===== src/rtl/set_scan_if.sv =====
// Bundles the host handshake and the PE-facing coordinate/result signals of the
// set-coverage scan controller.
interface set_scan_if #(parameter int CNT_W = 7);
  logic             start_i;
  logic [1:0]       mode_i;
  logic [2:0]       covered_i;
  logic [7:0]       coord_o;
  logic             coord_vld_o;
  logic             busy_o;
  logic             valid_o;
  logic [CNT_W-1:0] candidate_o;

  modport slave  (input  start_i, mode_i, covered_i,
                  output coord_o, coord_vld_o, busy_o, valid_o, candidate_o);
  modport master (output start_i, mode_i, covered_i,
                  input  coord_o, coord_vld_o, busy_o, valid_o, candidate_o);
endinterface


===== src/rtl/set_scan_ctrl.sv =====
// Walks the GRID x GRID lattice in x-major order, counts points whose PE cover
// vector satisfies the latched set mode, and reports the count with a valid pulse.
module set_scan_ctrl #(
  parameter int GRID  = 8,
  parameter int CNT_W = 7
) (
  input  logic        clk_i,
  input  logic        rst_n_i,
  set_scan_if.slave   bus
);
  localparam logic [3:0] LG = 4'(GRID);

  typedef enum logic [1:0] {S_IDLE, S_SCAN, S_DONE} state_t;

  state_t           r_state, w_next;
  logic [3:0]       r_x, r_y;
  logic [1:0]       r_mode;
  logic [CNT_W-1:0] r_cnt, r_cand;
  logic             w_a, w_b, w_c, w_qual, w_last, w_accept;

  assign w_a      = bus.covered_i[2];
  assign w_b      = bus.covered_i[1];
  assign w_c      = bus.covered_i[0];
  assign w_last   = (r_x == LG) && (r_y == LG);
  assign w_accept = (r_state == S_IDLE) && bus.start_i;

  always_comb begin
    w_qual = 1'b0;
    case (r_mode)
      2'd0: w_qual = w_a;
      2'd1: w_qual = w_a & w_b;
      2'd2: w_qual = w_a ^ w_b;
      2'd3: w_qual = (w_a & w_b & ~w_c) | (w_a & ~w_b & w_c) | (~w_a & w_b & w_c);
      default: w_qual = 1'b0;
    endcase
  end

  always_comb begin
    w_next = r_state;
    case (r_state)
      S_IDLE: if (bus.start_i) w_next = S_SCAN;
      S_SCAN: if (w_last) w_next = S_DONE;
      S_DONE: w_next = S_IDLE;
      default: w_next = S_IDLE;
    endcase
  end

  always_ff @(posedge clk_i or negedge rst_n_i) begin
    if (!rst_n_i) r_state <= S_IDLE;
    else          r_state <= w_next;
  end

  // Coordinates freeze on the last point so coord_o holds it outside SCAN.
  always_ff @(posedge clk_i or negedge rst_n_i) begin
    if (!rst_n_i) begin
      r_x    <= 4'd1;
      r_y    <= 4'd1;
      r_mode <= 2'd0;
      r_cnt  <= '0;
      r_cand <= '0;
    end else if (w_accept) begin
      r_x    <= 4'd1;
      r_y    <= 4'd1;
      r_mode <= bus.mode_i;
      r_cnt  <= '0;
    end else if (r_state == S_SCAN) begin
      r_cnt <= r_cnt + CNT_W'(w_qual);
      if (w_last) begin
        r_cand <= r_cnt + CNT_W'(w_qual);
      end else if (r_x == LG) begin
        r_x <= 4'd1;
        r_y <= r_y + 4'd1;
      end else begin
        r_x <= r_x + 4'd1;
      end
    end
  end

  assign bus.coord_o     = {r_x, r_y};
  assign bus.coord_vld_o = (r_state == S_SCAN);
  assign bus.busy_o      = (r_state != S_IDLE);
  assign bus.valid_o     = (r_state == S_DONE);
  assign bus.candidate_o = r_cand;
endmodule


===== src/flat_wrapper.sv =====
// flat-port wrapper written by rule: the top's interface ports become plain ports
module set_scan_ctrl_flat 
#(
  parameter int GRID  = 8,
  parameter int CNT_W = 7
)
  (clk_i, rst_n_i, bus_start_i, bus_mode_i, bus_covered_i, bus_coord_o, bus_coord_vld_o, bus_busy_o, bus_valid_o, bus_candidate_o);
  set_scan_if #(.CNT_W(CNT_W)) bus_i ();
  input  logic clk_i;
  input  logic rst_n_i;
  input wire logic [$bits(bus_i.start_i)-1:0] bus_start_i;
  input wire logic [$bits(bus_i.mode_i)-1:0] bus_mode_i;
  input wire logic [$bits(bus_i.covered_i)-1:0] bus_covered_i;
  output wire logic [$bits(bus_i.coord_o)-1:0] bus_coord_o;
  output wire logic [$bits(bus_i.coord_vld_o)-1:0] bus_coord_vld_o;
  output wire logic [$bits(bus_i.busy_o)-1:0] bus_busy_o;
  output wire logic [$bits(bus_i.valid_o)-1:0] bus_valid_o;
  output wire logic [$bits(bus_i.candidate_o)-1:0] bus_candidate_o;
  assign bus_i.start_i = bus_start_i;
  assign bus_i.mode_i = bus_mode_i;
  assign bus_i.covered_i = bus_covered_i;
  assign bus_coord_o = bus_i.coord_o;
  assign bus_coord_vld_o = bus_i.coord_vld_o;
  assign bus_busy_o = bus_i.busy_o;
  assign bus_valid_o = bus_i.valid_o;
  assign bus_candidate_o = bus_i.candidate_o;
  set_scan_ctrl #(.GRID(GRID), .CNT_W(CNT_W)) u_core (.clk_i(clk_i), .rst_n_i(rst_n_i), .bus(bus_i));
endmodule

===== config.mk =====
export PLATFORM = ihp-sg13g2
export DESIGN_NAME = set_scan_ctrl_flat
export DESIGN_NICKNAME = d
export VERILOG_FILES = /design/src/rtl/set_scan_if.sv /design/src/rtl/set_scan_ctrl.sv /design/src/flat_wrapper.sv
export SDC_FILE = /design/constraint.sdc
export NUM_CORES = 1
export LEC_CHECK = 0
export ABC_AREA = 1
export BUFFER_PORTS_ARGS = -buffer_cell sg13g2_buf_2
export CAP_MARGIN = 5
export CORE_MARGIN = 18
export CORE_UTILIZATION = 49
export DETAILED_ROUTE_END_ITERATION = 10
export GPL_TIMING_DRIVEN = 1
export MAX_ROUTING_LAYER = Metal4
export PLACE_DENSITY = 0.73
export SETUP_SLACK_MARGIN = 0.2
export SKIP_CTS_REPAIR_TIMING = 1
export SYNTH_ARGS = -nofsm -noshare
export SYNTH_HDL_FRONTEND = slang
export SYNTH_SLANG_ARGS = --single-unit

===== constraint.sdc =====
create_clock -name clk_i -period 1.25 [get_ports clk_i]
set_input_delay 0.125 -clock clk_i [delete_from_list [all_inputs] [get_ports clk_i]]
set_output_delay 0.125 -clock clk_i [all_outputs]
set_load 0.02 [all_outputs]

* Word-level counts from Yosys, hierarchy flattened
Cells that the tools add are included.
** Word-level totals
- Flip-flop bits (word level) :: 26
- Bits of input ports :: 8
- Output and inout bits :: 18
- Word-level logic and storage cells :: 57
** Cells by class
- Add/subtract/negate cells :: 3
- Eq/ne operators :: 10
- Muxes and demuxes :: 14
- Bitwise gates (word level) :: 13
- Reduce and logical (&&, ||, !) cells :: 11
** Operator list (number)
- 4-bit two-way mux :: 8
- 7-bit two-way mux :: 2
- 4-bit by 1-bit adder with 4-bit output, second input constant :: 2
- 4-bit == test, second input constant :: 2
- 7-bit by 1-bit adder with 7-bit output :: 1
- 1-bit bitwise AND :: 6
- 2-bit == test, second input constant :: 3
- 3-bit AND reduction :: 2
- 2-bit nonzero test :: 3
- 2-bit by 1-bit == test with 1-bit output, second input constant :: 2
- 2-bit zero test :: 2
- 2-bit two-way mux :: 2
- 2-bit inequality test, second input constant :: 2
- 1-bit inverter :: 4
- 1-bit one-hot mux with 4 select lines :: 1
- 2-bit one-hot mux with 2 select lines :: 1
- 2-bit AND reduction :: 2
- 1-bit logical AND :: 2
- 2-bit by 1-bit inequality test with 1-bit output, second input constant :: 1
- 1-bit bitwise OR :: 2
- 1-bit bitwise XOR :: 1

* Depth between registers and ports, before layout
Gate-level depths: netlist (run 1).
- Depth in word-level cells :: 9
- Gate-level depth with buffers :: 12
- Mapped depth without buffers :: 12

* Least setup slack after synthesis (run 1)
Ideal clock, no wire load.
- Path type :: reg2reg
- Start :: register u_core.r_x[3]
- End :: register u_core.r_y[2]
- Library setup time :: 0.122 ns
- Arrival time :: 1.039 ns
- Required time :: 1.128 ns
- Path slack :: 0.089 ns
- Cell stages (with the launch flop) :: 9
- Buffers on the path :: 0
- Period minus slack after synthesis :: 1.161 ns
- Path through :: dfrbpq_1 -> inv_1 -> nor4_2 -> nand4_1 -> and2_1 -> nor2_1 -> nor2_1 -> o21ai_1 -> nor2b_1
** Between the ends
- Longest elaborated chain between the ends :: 4
- Elaborated cells on any way between the ends :: 5
- Those cells by class :: eq/ne: 2; reduce/logical: 3
** Ends and longest elaborated chain
- from (decl) :: RTL line set_scan_ctrl.sv:16 : logic [3:0] r_x, r_y;
- from (signal assigned) :: RTL line set_scan_ctrl.sv:74 : r_x <= r_x + 4'd1;
- 4-bit == test (*) :: RTL line set_scan_ctrl.sv:24, set_scan_ctrl.sv:70
- 1-bit logical AND :: RTL line set_scan_ctrl.sv:24 : assign w_last = (r_x == LG) && (r_y == LG);
- 2-bit inequality test (no source line)
- 3-bit AND reduction (no source line) (*)
- to (signal assigned) :: RTL line set_scan_ctrl.sv:72 : r_y <= r_y + 4'd1;
- to (decl) :: RTL line set_scan_ctrl.sv:16
Every way passes the cells marked *; elsewhere a longest branch is shown, timed or not.
A chain may end at the register's enable or synchronous reset.

* Worst setup path in the final report (run 1)
- Start :: register u_core.r_x[1]
- End :: register u_core.r_y[3]
Same word-level chain as after synthesis.

==> summary.md, run 1 <==
| Metric | Value |
|---|---|
| Critical path's largest stage delay | `0.22 ns` |
| Pins Over Slew Limit | `0` |
| GPL Wtd Cong | `0.585` |
| Post-synthesis compound-gate area fraction | `8.08%` |
| CTS buffer count | `5` |
| Number of diodes | `0` |
| Ports | `26` |
| Power Density | `1070 nW/um^2` |
| Int Power | `2.11 mW` |
| Post-route ant nets | `0` |
| Xor/xnor share of the synthesized area | `3.14%` |
| RSZ-0062 raised after global routing | `yes` |
| Port bufs | `25` |
| Fin crit period | `1.24 ns` |
| Crit share post-route | `99.5%` |
| Layout area overhead | `24.6%` |
| First-pass GRT wire length | `6.57 mm` |
| Starting Density | `52.8%` |
| CP startpoint | `u_core.r_x[1]` |
| DRC Markers | `0` |
| Combinational fraction of design power | `35.5%` |
| Bufs and invs on worst path | `0` |
| Final Setup Violations | `0` |
| Initial antenna violation count | `0` |
| Final-layout fill cell count | `218` |
| CTS Buffer Depth | `2` |
| Hold Slack | `0.0756 ns` |
| Hold Path Origin | `bus_mode_i[0]` |
| Die W | `105 microns` |
| Max Freq | `804 MHz` |
| CP endpoint kind | `flip-flop` |
| Worst Skew | `0.0131 ns` |
| Post-Route Setup TNS | `0 ns` |
| Syn Area/Cell | `16.3 sq um` |
| Nets | `203` |
| Syn_nets | `150` |
| Crit-path leading delay family | `simple AND/OR/NAND/NOR gates` |
| Hold Path Class | `in -> reg` |
| Commonest non-fill, non-tap cell in the layout | `buf_2` |
| DRT iter0 DRCs | `75` |
| Die area | `11000 sq um` |
| Leakage | `111 nW` |
| Vias/cell | `5.65` |
| Startpoint types | `flip-flop` |
| CP cell instances | `nor4_2 -> nand4_1 -> and2_1 -> nor2_2 -> nor2_2 -> o21ai_1 -> nand2_1 -> o21ai_1` |
| DR vias | `1108` |
| Number of global-route vias before repair | `1081` |
| CP required | `1.35 ns` |
| Total Wirelength | `4.44 mm` |
| Layout cell share with drive strength beyond 1 | `38.3%` |
| CTS tree | `done` |
| Switching portion of total power | `31.4%` |
| Yosys cell types | `25` |
| Max FO, Critical Path | `5` |
| Seq pwr share | `55.7%` |
| Max-fanout violation count | `0` |
| Number of synthesized register bits | `26` |
| Clock power frac | `8.8%` |
| Seq/Total Area, Yosys | `55.1%` |
| FF/Latch Area | `1290 sq um` |
| Total global routing overflow | `0` |
| H-tree levels | `2` |
| Multi-input logic area | `943 sq um` |
| Mux cell area share after synthesis | `4.71%` |
| Num rows | `17` |
| Run status | `complete, no violations` |
| Post-synthesis simple-gate area fraction | `21.8%` |
| Critical-path top delay cell | `dfrbpq_2` |
| Crit path DAT | `1.34 ns` |
| Max_slew headroom | `90.7%` |
| Reg2reg start | `u_core.r_x[1]` |
| Total track usage | `7.99%` |
| MaxCap Viol Count | `0` |
| Pre-antenna DRT Iters | `4` |
| Reg clk slew, reported paths | `0.08 ns` |
| Cells after Synth | `142` |
| Final Hold Fails | `0` |
| Setup Crit Path Kind | `reg -> reg` |
| Syn. warnings | `1` |
| Tap cells | `0` |
| CTS Sinks | `26` |
| Core Box Area | `4380 sq um` |
| Slew @ Worst Pin | `0.234 ns` |
| DP Wirelength | `3.18 mm` |
| VDD IR-drop max | `14.0 mV` |
| Most frequent cells in the layout | `buf_2, inv_1, dfrbpq_1` |
| Largest family of logic cells by synthesized area | `simple AND/OR/NAND/NOR gates` |
| Net switching power | `0.968 mW` |
| Clk root buf | `buf_2` |
| Largest net degree at the start of global routing | `9` |
| Routed wire per std cell | `22.7 microns` |
| Mapped cell area | `2310 sq um` |
| Worst-Skew Late Latency | `0.22 ns` |
| Die Ht | `105 microns` |
## cell families after synthesis
kind of cell           Yosys count
multiplexers                     6
AND/OR/NAND/NOR                 59
AO/OA/AOI/OAI                   20
flip-flops                      26
XOR/XNOR                         5
buffers and inverters           26
## worst reg2reg max path, stage by stage (launching register included)
cell and delay (ns):
dfrbpq_2 0.22, nor4_2 0.18, nand4_1 0.21, and2_1 0.14, nor2_2 0.10, nor2_2 0.09, o21ai_1 0.06, nand2_1 0.07
o21ai_1 0.04
## state kept, by name, indices dropped and copies added, names as in the netlist
name,flops
u_core.r_x,4
u_core.bus.candidate_o,7
u_core.r_y,4
u_core.r_mode,2
u_core.r_cnt,7
u_core.r_state,2
## through the flow
step / util (%) / area [sq um] / setup WS (ns) / std cells / total power [mW]
finish: 65.8 / 2880 / 0.00603 / 196 / 3.08
global route: 65.8 / 2880 / -0.0949 / 196 / 3.27
CTS: 60.6 / 2660 / -0.0297 / 180 / 2.93
detailed placement: 59.2 / 2590 / -0.00893 / 172 / 2.67
global placement: 59.2 / 2590 / 0.0562 / 172 / 2.62
floorplan: - / 2330 / 0.145 / 142 / 2.35
## power groups by stage
stage	logic (mW)	clock network (mW)	registers, mW
2_1_floorplan	0.565	0	1.79
3_3_place_gp	0.898	0	1.72
3_5_place_dp	0.927	0	1.74
4_1_cts	0.936	0.282	1.71
5_1_grt	1.21	0.319	1.74
6_report	1.09	0.271	1.72
## final cells by class
class                      instances  share of cell area (%)
sequential                        26                    44.6
multi-input combinational         90                    32.7
timing repair buffer              48                    15.0
inverter                          24                    5.41
clock buffer                       6                    1.83
clock inverter                     2                   0.378
## worst paths after layout
check                                                  to  slack, ns  depth (start not counted)
worst max-delay path                        u_core.r_y[3]      0.006                          8
worst min-delay path                     u_core.r_mode[0]       0.08                          3
worst max register to register              u_core.r_y[3]      0.006                          8
worst min register to register  u_core.bus.candidate_o[5]       0.31                          2
max in group asynchronous                 u_core.r_cnt[0]       0.81                          2
min in group asynchronous                   u_core.r_x[2]       0.14                          1
## cell usage after synthesis
master     n  area [sq um]
a221oi_1   1          14.5
inv_1     21           114
inv_2      1          7.26
and2_1     2          18.1
nand2_2    3          32.7
dfrbpq_1  26          1270
nor3_2     1          16.3
and3_1     1          12.7
xnor2_1    4          58.1
xor2_1     1          14.5
nand2_1   28           203
nor2_1     9          65.3
nor4_2     1          21.8
inv_4      2          21.8
buf_2      1          9.07
nor3_1     2          18.1
buf_4      1          14.5
nand4_1    3          32.7
nand2b_1   2          18.1
a21oi_1    2          18.1
nand3_1    3          27.2
mux2_1     6           109
o21ai_1   17           154
nor2_2     1          10.9
nor2b_1    3          27.2
## layer usage
metal	wire [microns]	global-route usage (%)	share of wire (%)
Metal2	2620	16.4	59
Metal3	1570	7.17	35
Metal4	257	0.717	5.8
Metal5	0	-	0
(Power assumes the default switching activity.)
==> run 2: changes to the inputs <==
RECOVER_POWER = 100   (was default)
==> run 2 against run 1 <==
  * First-iteration DRC count shrank 11%
  * Setup slack gained 0.0033 ns
  * Routed wire length increased by 0.16%
  * Flip-flop and latch count unchanged
  * Via count is 0.36% lower
  * Core utilization shrank 0.33 points
  * Non-clock buffer count is the same
  * Maximum frequency increased by 0.26%
  * Critical path type unchanged
  * Highest routed layer unchanged
==> summary.md, run 2 (same netlist as run 1, synthesis figures left out) <==
| Metric | Value |
|---|---|
| Run status | `complete, no violations` |
| Crit path DAT | `1.34 ns` |
| Leakage | `111 nW` |
| Worst-Skew Late Latency | `0.22 ns` |
| Critical path's largest stage delay | `0.22 ns` |
| Power Density | `1070 nW/um^2` |
| Worst Skew | `0.0130 ns` |
| Most frequent cells in the layout | `buf_2, buf_1, inv_1` |
| Layout area overhead | `24.0%` |
| DP Wirelength | `3.18 mm` |
| Worst r2r path cells | `8` |
| CP endpoint kind | `flip-flop` |
| Post-Route Setup TNS | `0 ns` |
| Die Ht | `105 microns` |
| Final worst setup slack | `0.00929 ns` |
| Number of global-route vias before repair | `1081` |
| Setup Crit Path Kind | `reg -> reg` |
| Post-route ant nets | `0` |
| Core Box Area | `4380 sq um` |
| CP required | `1.34 ns` |
| CP cell instances | `nor4_2 -> nand4_1 -> and2_1 -> nor2_2 -> nor2_2 -> o21ai_1 -> nand2_1 -> o21ai_1` |
| Reg clk slew, reported paths | `0.08 ns` |
| First-pass GRT wire length | `6.57 mm` |
| Number of diodes | `0` |
| Max-fanout violation count | `0` |
| Ports | `26` |
| CTS tree | `done` |
| Max Freq | `806 MHz` |
| Uppermost layer routed | `Metal4` |
| RSZ-0062 raised after global routing | `yes` |
| Total track usage | `7.99%` |
| Clk root buf | `buf_2` |
| DR vias | `1104` |
| H-tree levels | `2` |
| Pins Over Slew Limit | `0` |
| MaxCap Viol Count | `0` |
| Startpoint types | `flip-flop` |
| Hold Path Class | `in -> reg` |
| Critical Path Stages | `8` |
| CTS Buffer Depth | `2` |
| GPL Wtd Cong | `0.585` |
| Pre-antenna DRT Iters | `4` |
| Total global routing overflow | `0` |
| Slew @ Worst Pin | `0.233 ns` |
| Max FO, Critical Path | `5` |
| Crit share post-route | `99.3%` |
| Critical-path top delay cell | `dfrbpq_2` |
| Crit-path leading delay family | `simple AND/OR/NAND/NOR gates` |
| Fin crit period | `1.24 ns` |
| Die W | `105 microns` |
| VDD IR-drop max | `13.3 mV` |
| Routed wl Metal4 | `295 microns` |
| DRT iter0 DRCs | `67` |
| CTS buffer count | `5` |
| Final Setup Violations | `0` |
| Starting Density | `52.8%` |
| Metal3 WL | `1.55 mm` |
| Bufs and invs on worst path | `0` |
| Vias/cell | `5.63` |
| DRC Markers | `0` |
| Max_slew headroom | `90.7%` |
| Routed Metal2 length | `2.60 mm` |
| Worst Hold Path Cells | `3` |
| Num rows | `17` |
| Routed wire per std cell | `22.7 microns` |
| Final Hold Fails | `0` |
| Nets | `203` |
| Total Wirelength | `4.45 mm` |
| Tap cells | `0` |
| CTS Sinks | `26` |
| Initial antenna violation count | `0` |
| Layout cell share with drive strength beyond 1 | `34.2%` |
| Pre-CTS setup slack | `-0.00893 ns` |
| Port bufs | `25` |
| Die area | `11000 sq um` |
| Largest net degree at the start of global routing | `9` |
==> run 2: changes by cell type in the layout (fill, tap and decap cells not counted) <==
cell / change
buf_2: -8
buf_1: +8
==> run 2: per-layer routing <==
layer	vias to the layer above	GRT usage [%]
Metal1	582	-
Metal3	43	7.17
Metal5	-	-
Metal4	0	0.717
Metal2	479	16.4
==> run 2: path summary, 6_finish.rpt <==
path	from	end	slack (ns)
setup / recovery	u_core.r_x[1]	u_core.r_y[3]	0.009
hold / removal	bus_mode_i[0]	u_core.r_mode[0]	0.08
setup reg to reg	u_core.r_x[1]	u_core.r_y[3]	0.009
hold reg to reg	u_core.bus.candidate_o[5]	u_core.bus.candidate_o[5]	0.31
max in group asynchronous	rst_n_i	u_core.r_cnt[2]	0.75
min in group asynchronous	rst_n_i	u_core.r_x[2]	0.21
==> run 2: layout make-up <==
class / count / area, sq um
fillers: 223 / 1510
inverters: 24 / 156
clock buffers: 6 / 52.6
multi-input cells: 90 / 943
flip-flops and latches: 26 / 1290
clock inverters: 2 / 10.9
repair buffers: 48 / 419
==> run 2: report_power, final <==
part	internal, mW	switching, mW	total, mW
Sequential	1.57	0.151	1.72
Combinational	0.445	0.637	1.08
Clock	0.0942	0.175	0.270
Total	2.11	0.963	3.07
==> run 2: stage by stage <==
step	utilization [%]	hold WS, ns	cell area (sq um)	power [mW]	cells
final	65.5	0.0778	2870	3.07	196
after global routing	65.5	0.0451	2870	3.26	196
after CTS	60.6	0.0681	2660	2.93	180
after detailed placement	59.2	0.295	2590	2.67	172
after global placement	59.2	0.278	2590	2.62	172
after floorplan	-	0.222	2330	2.35	142
==> run 2: worst reg2reg max path, stage delays in order (launching register included) <==
cell,delay (ns)
dfrbpq_2,0.22
nor4_2,0.18
nand4_1,0.22
and2_1,0.15
nor2_2,0.10
nor2_2,0.08
o21ai_1,0.06
nand2_1,0.07
o21ai_1,0.04
==> run 3: changes to the inputs <==
CORE_UTILIZATION = 35   (was 49)
PLACE_DENSITY = 0.55   (was 0.73)
==> run 3 against run 2 <==
  * Critical path depth rose by 1
  * Global-route usage decreased by 1.8 points
  * Count of clock-buffer cells in the layout did not move
==> summary.md, run 3 (same netlist as run 1, synthesis figures left out) <==
| Metric | Value |
|---|---|
| Startpoint types | `flip-flop` |
| DP Cell Count | `174` |
| Crit path DAT | `1.25 ns` |
| CP cell instances | `inv_1 -> nor4_2 -> nand4_1 -> buf_1 -> nor2_2 -> buf_4 -> inv_1 -> nand2_1 -> o21ai_1` |
| FF/Latch Area | `1280 sq um` |
| Die Ht | `117 microns` |
| Run status | `complete, no violations` |
| Final worst setup slack | `0.0782 ns` |
| Most used cell, CP | `inv_1` |
| CP endpoint kind | `flip-flop` |
| Worst r2r path cells | `9` |
| Critical path's largest stage delay | `0.19 ns` |
| Pins Over Slew Limit | `0` |
| Fin crit period | `1.17 ns` |
| CP startpoint | `u_core.r_x[0]` |
| Power Density | `1100 nW/um^2` |
| CP endpoint | `u_core.bus.candidate_o[5]` |
| CTS buffer count | `5` |
| CTS Buffer Depth | `2` |
| Number of diodes | `0` |
| Pre-antenna DRT Iters | `4` |
| Bufs and invs on worst path | `4` |
| Max Freq | `853 MHz` |
| Reg2reg start | `u_core.r_x[0]` |
| Ports | `26` |
| Final Hold Fails | `0` |
| Leakage | `234 nW` |
| RSZ-0062 raised after global routing | `yes` |
| Die area | `13800 sq um` |
| Vias/cell | `5.36` |
| Post-route ant nets | `0` |
| Max-fanout violation count | `0` |
| Largest net degree at the start of global routing | `9` |
| Routed wire per std cell | `22.1 microns` |
| Final-layout fill cell count | `421` |
| First-pass GRT wire length | `6.61 mm` |
| Tap cells | `0` |
| Core Box Area | `6400 sq um` |
| CTS tree | `done` |
| Post-Route Setup TNS | `0 ns` |
| Crit-path leading delay family | `simple AND/OR/NAND/NOR gates` |
| VDD IR-drop max | `4.87 mV` |
| Multi-input logic area | `916 sq um` |
| Critical Path Stages | `9` |
| DRT iter0 DRCs | `45` |
| H-tree levels | `2` |
| Starting Density | `36.1%` |
| Final Total Pwr | `3.07 mW` |
| Finished Layout Cells | `194` |
| R2R Setup Slk | `0.08 ns` |
| Num rows | `21` |
| Max_slew headroom | `90.2%` |
| MaxCap Viol Count | `0` |
| Total global routing overflow | `0` |
| DR vias | `1040` |
| DRC Markers | `0` |
| Setup Crit Path Kind | `reg -> reg` |
| Port bufs | `25` |
| Max FO, Critical Path | `8` |
| Layout cell share with drive strength beyond 1 | `22.7%` |
| CP required | `1.33 ns` |
| Most frequent cells in the layout | `buf_1, nand2_1, inv_1` |
| Initial antenna violation count | `0` |
| Total Wirelength | `4.30 mm` |
| Hold Slack | `0.0935 ns` |
| Critical-path top delay cell | `dfrbpq_1` |
| DP Wirelength | `3.28 mm` |
| Clk root buf | `buf_4` |
| Die W | `117 microns` |
| Worst Skew | `0.00299 ns` |
| Final Setup Violations | `0` |
| Layout area overhead | `20.9%` |
| Pre-CTS setup slack | `-0.0135 ns` |
| Number of global-route vias before repair | `1013` |
| Commonest non-fill, non-tap cell in the layout | `buf_1` |
| Total track usage | `6.19%` |
| Crit share post-route | `93.7%` |
| Hold Path Class | `in -> reg` |
| Crit Reg-Reg Endpoint | `u_core.bus.candidate_o[5]` |
| Worst-Skew Late Latency | `0.20 ns` |
| GPL Wtd Cong | `0.600` |
| Reg clk slew, reported paths | `0.05 ns` |
| CTS Sinks | `26` |
| Nets | `201` |
| Slew @ Worst Pin | `0.246 ns` |
[run 3: layout make-up]
| type | instances | area share, % |
|---|---|---|
| multi-input combinational | 90 | 32.8 |
| timing repair buffer | 46 | 12.8 |
| inverter | 24 | 5.19 |
| clock buffer | 6 | 2.86 |
| clock inverter | 2 | 0.389 |
| sequential | 26 | 45.9 |
[run 3: how the worst min path moves through the flow]
stage	end	cells past startpoint	slack [ns]	from
5_1_grt	u_core.r_mode[0]	3	0.07	bus_mode_i[0]
3_5_place_dp	u_core.bus.candidate_o[6]	2	0.29	u_core.bus.candidate_o[6]
4_1_cts	u_core.r_mode[0]	3	0.09	bus_mode_i[0]
3_3_place_gp	u_core.bus.candidate_o[6]	2	0.28	u_core.bus.candidate_o[6]
6_report	u_core.r_mode[0]	3	0.09	bus_mode_i[0]
2_1_floorplan	u_core.bus.candidate_o[0]	0	0.22	rst_n_i
[run 3: metrics by stage]
stage | util (%) | area [sq um]
6_report | 43.7 | 2800
5_1_grt | 43.7 | 2800
4_1_cts | 42.2 | 2700
3_5_place_dp | 40.8 | 2610
3_3_place_gp | 40.5 | 2590
2_1_floorplan | - | 2330
[run 3: power by group]
part           internal (mW)  switching [mW]
Sequential              1.57           0.142
Clock                  0.162           0.187
Combinational          0.388           0.618
Total                   2.12           0.947
[run 3: layer usage]
layer   up-vias  track usage (%)  wire [microns]
Metal1      577                -               -
Metal2      452             12.3            2640
Metal3       11             6.30            1620
Metal4        0                0              41
Metal5        -                -               0
[run 3: worst reg2reg max path: cells and delay by family (launching register included)]
kind / cells / stage delay [ns]
flops: 1 / 0.19
simple gates: 4 / 0.42
buf+inv: 4 / 0.39
compound gates: 1 / 0.05
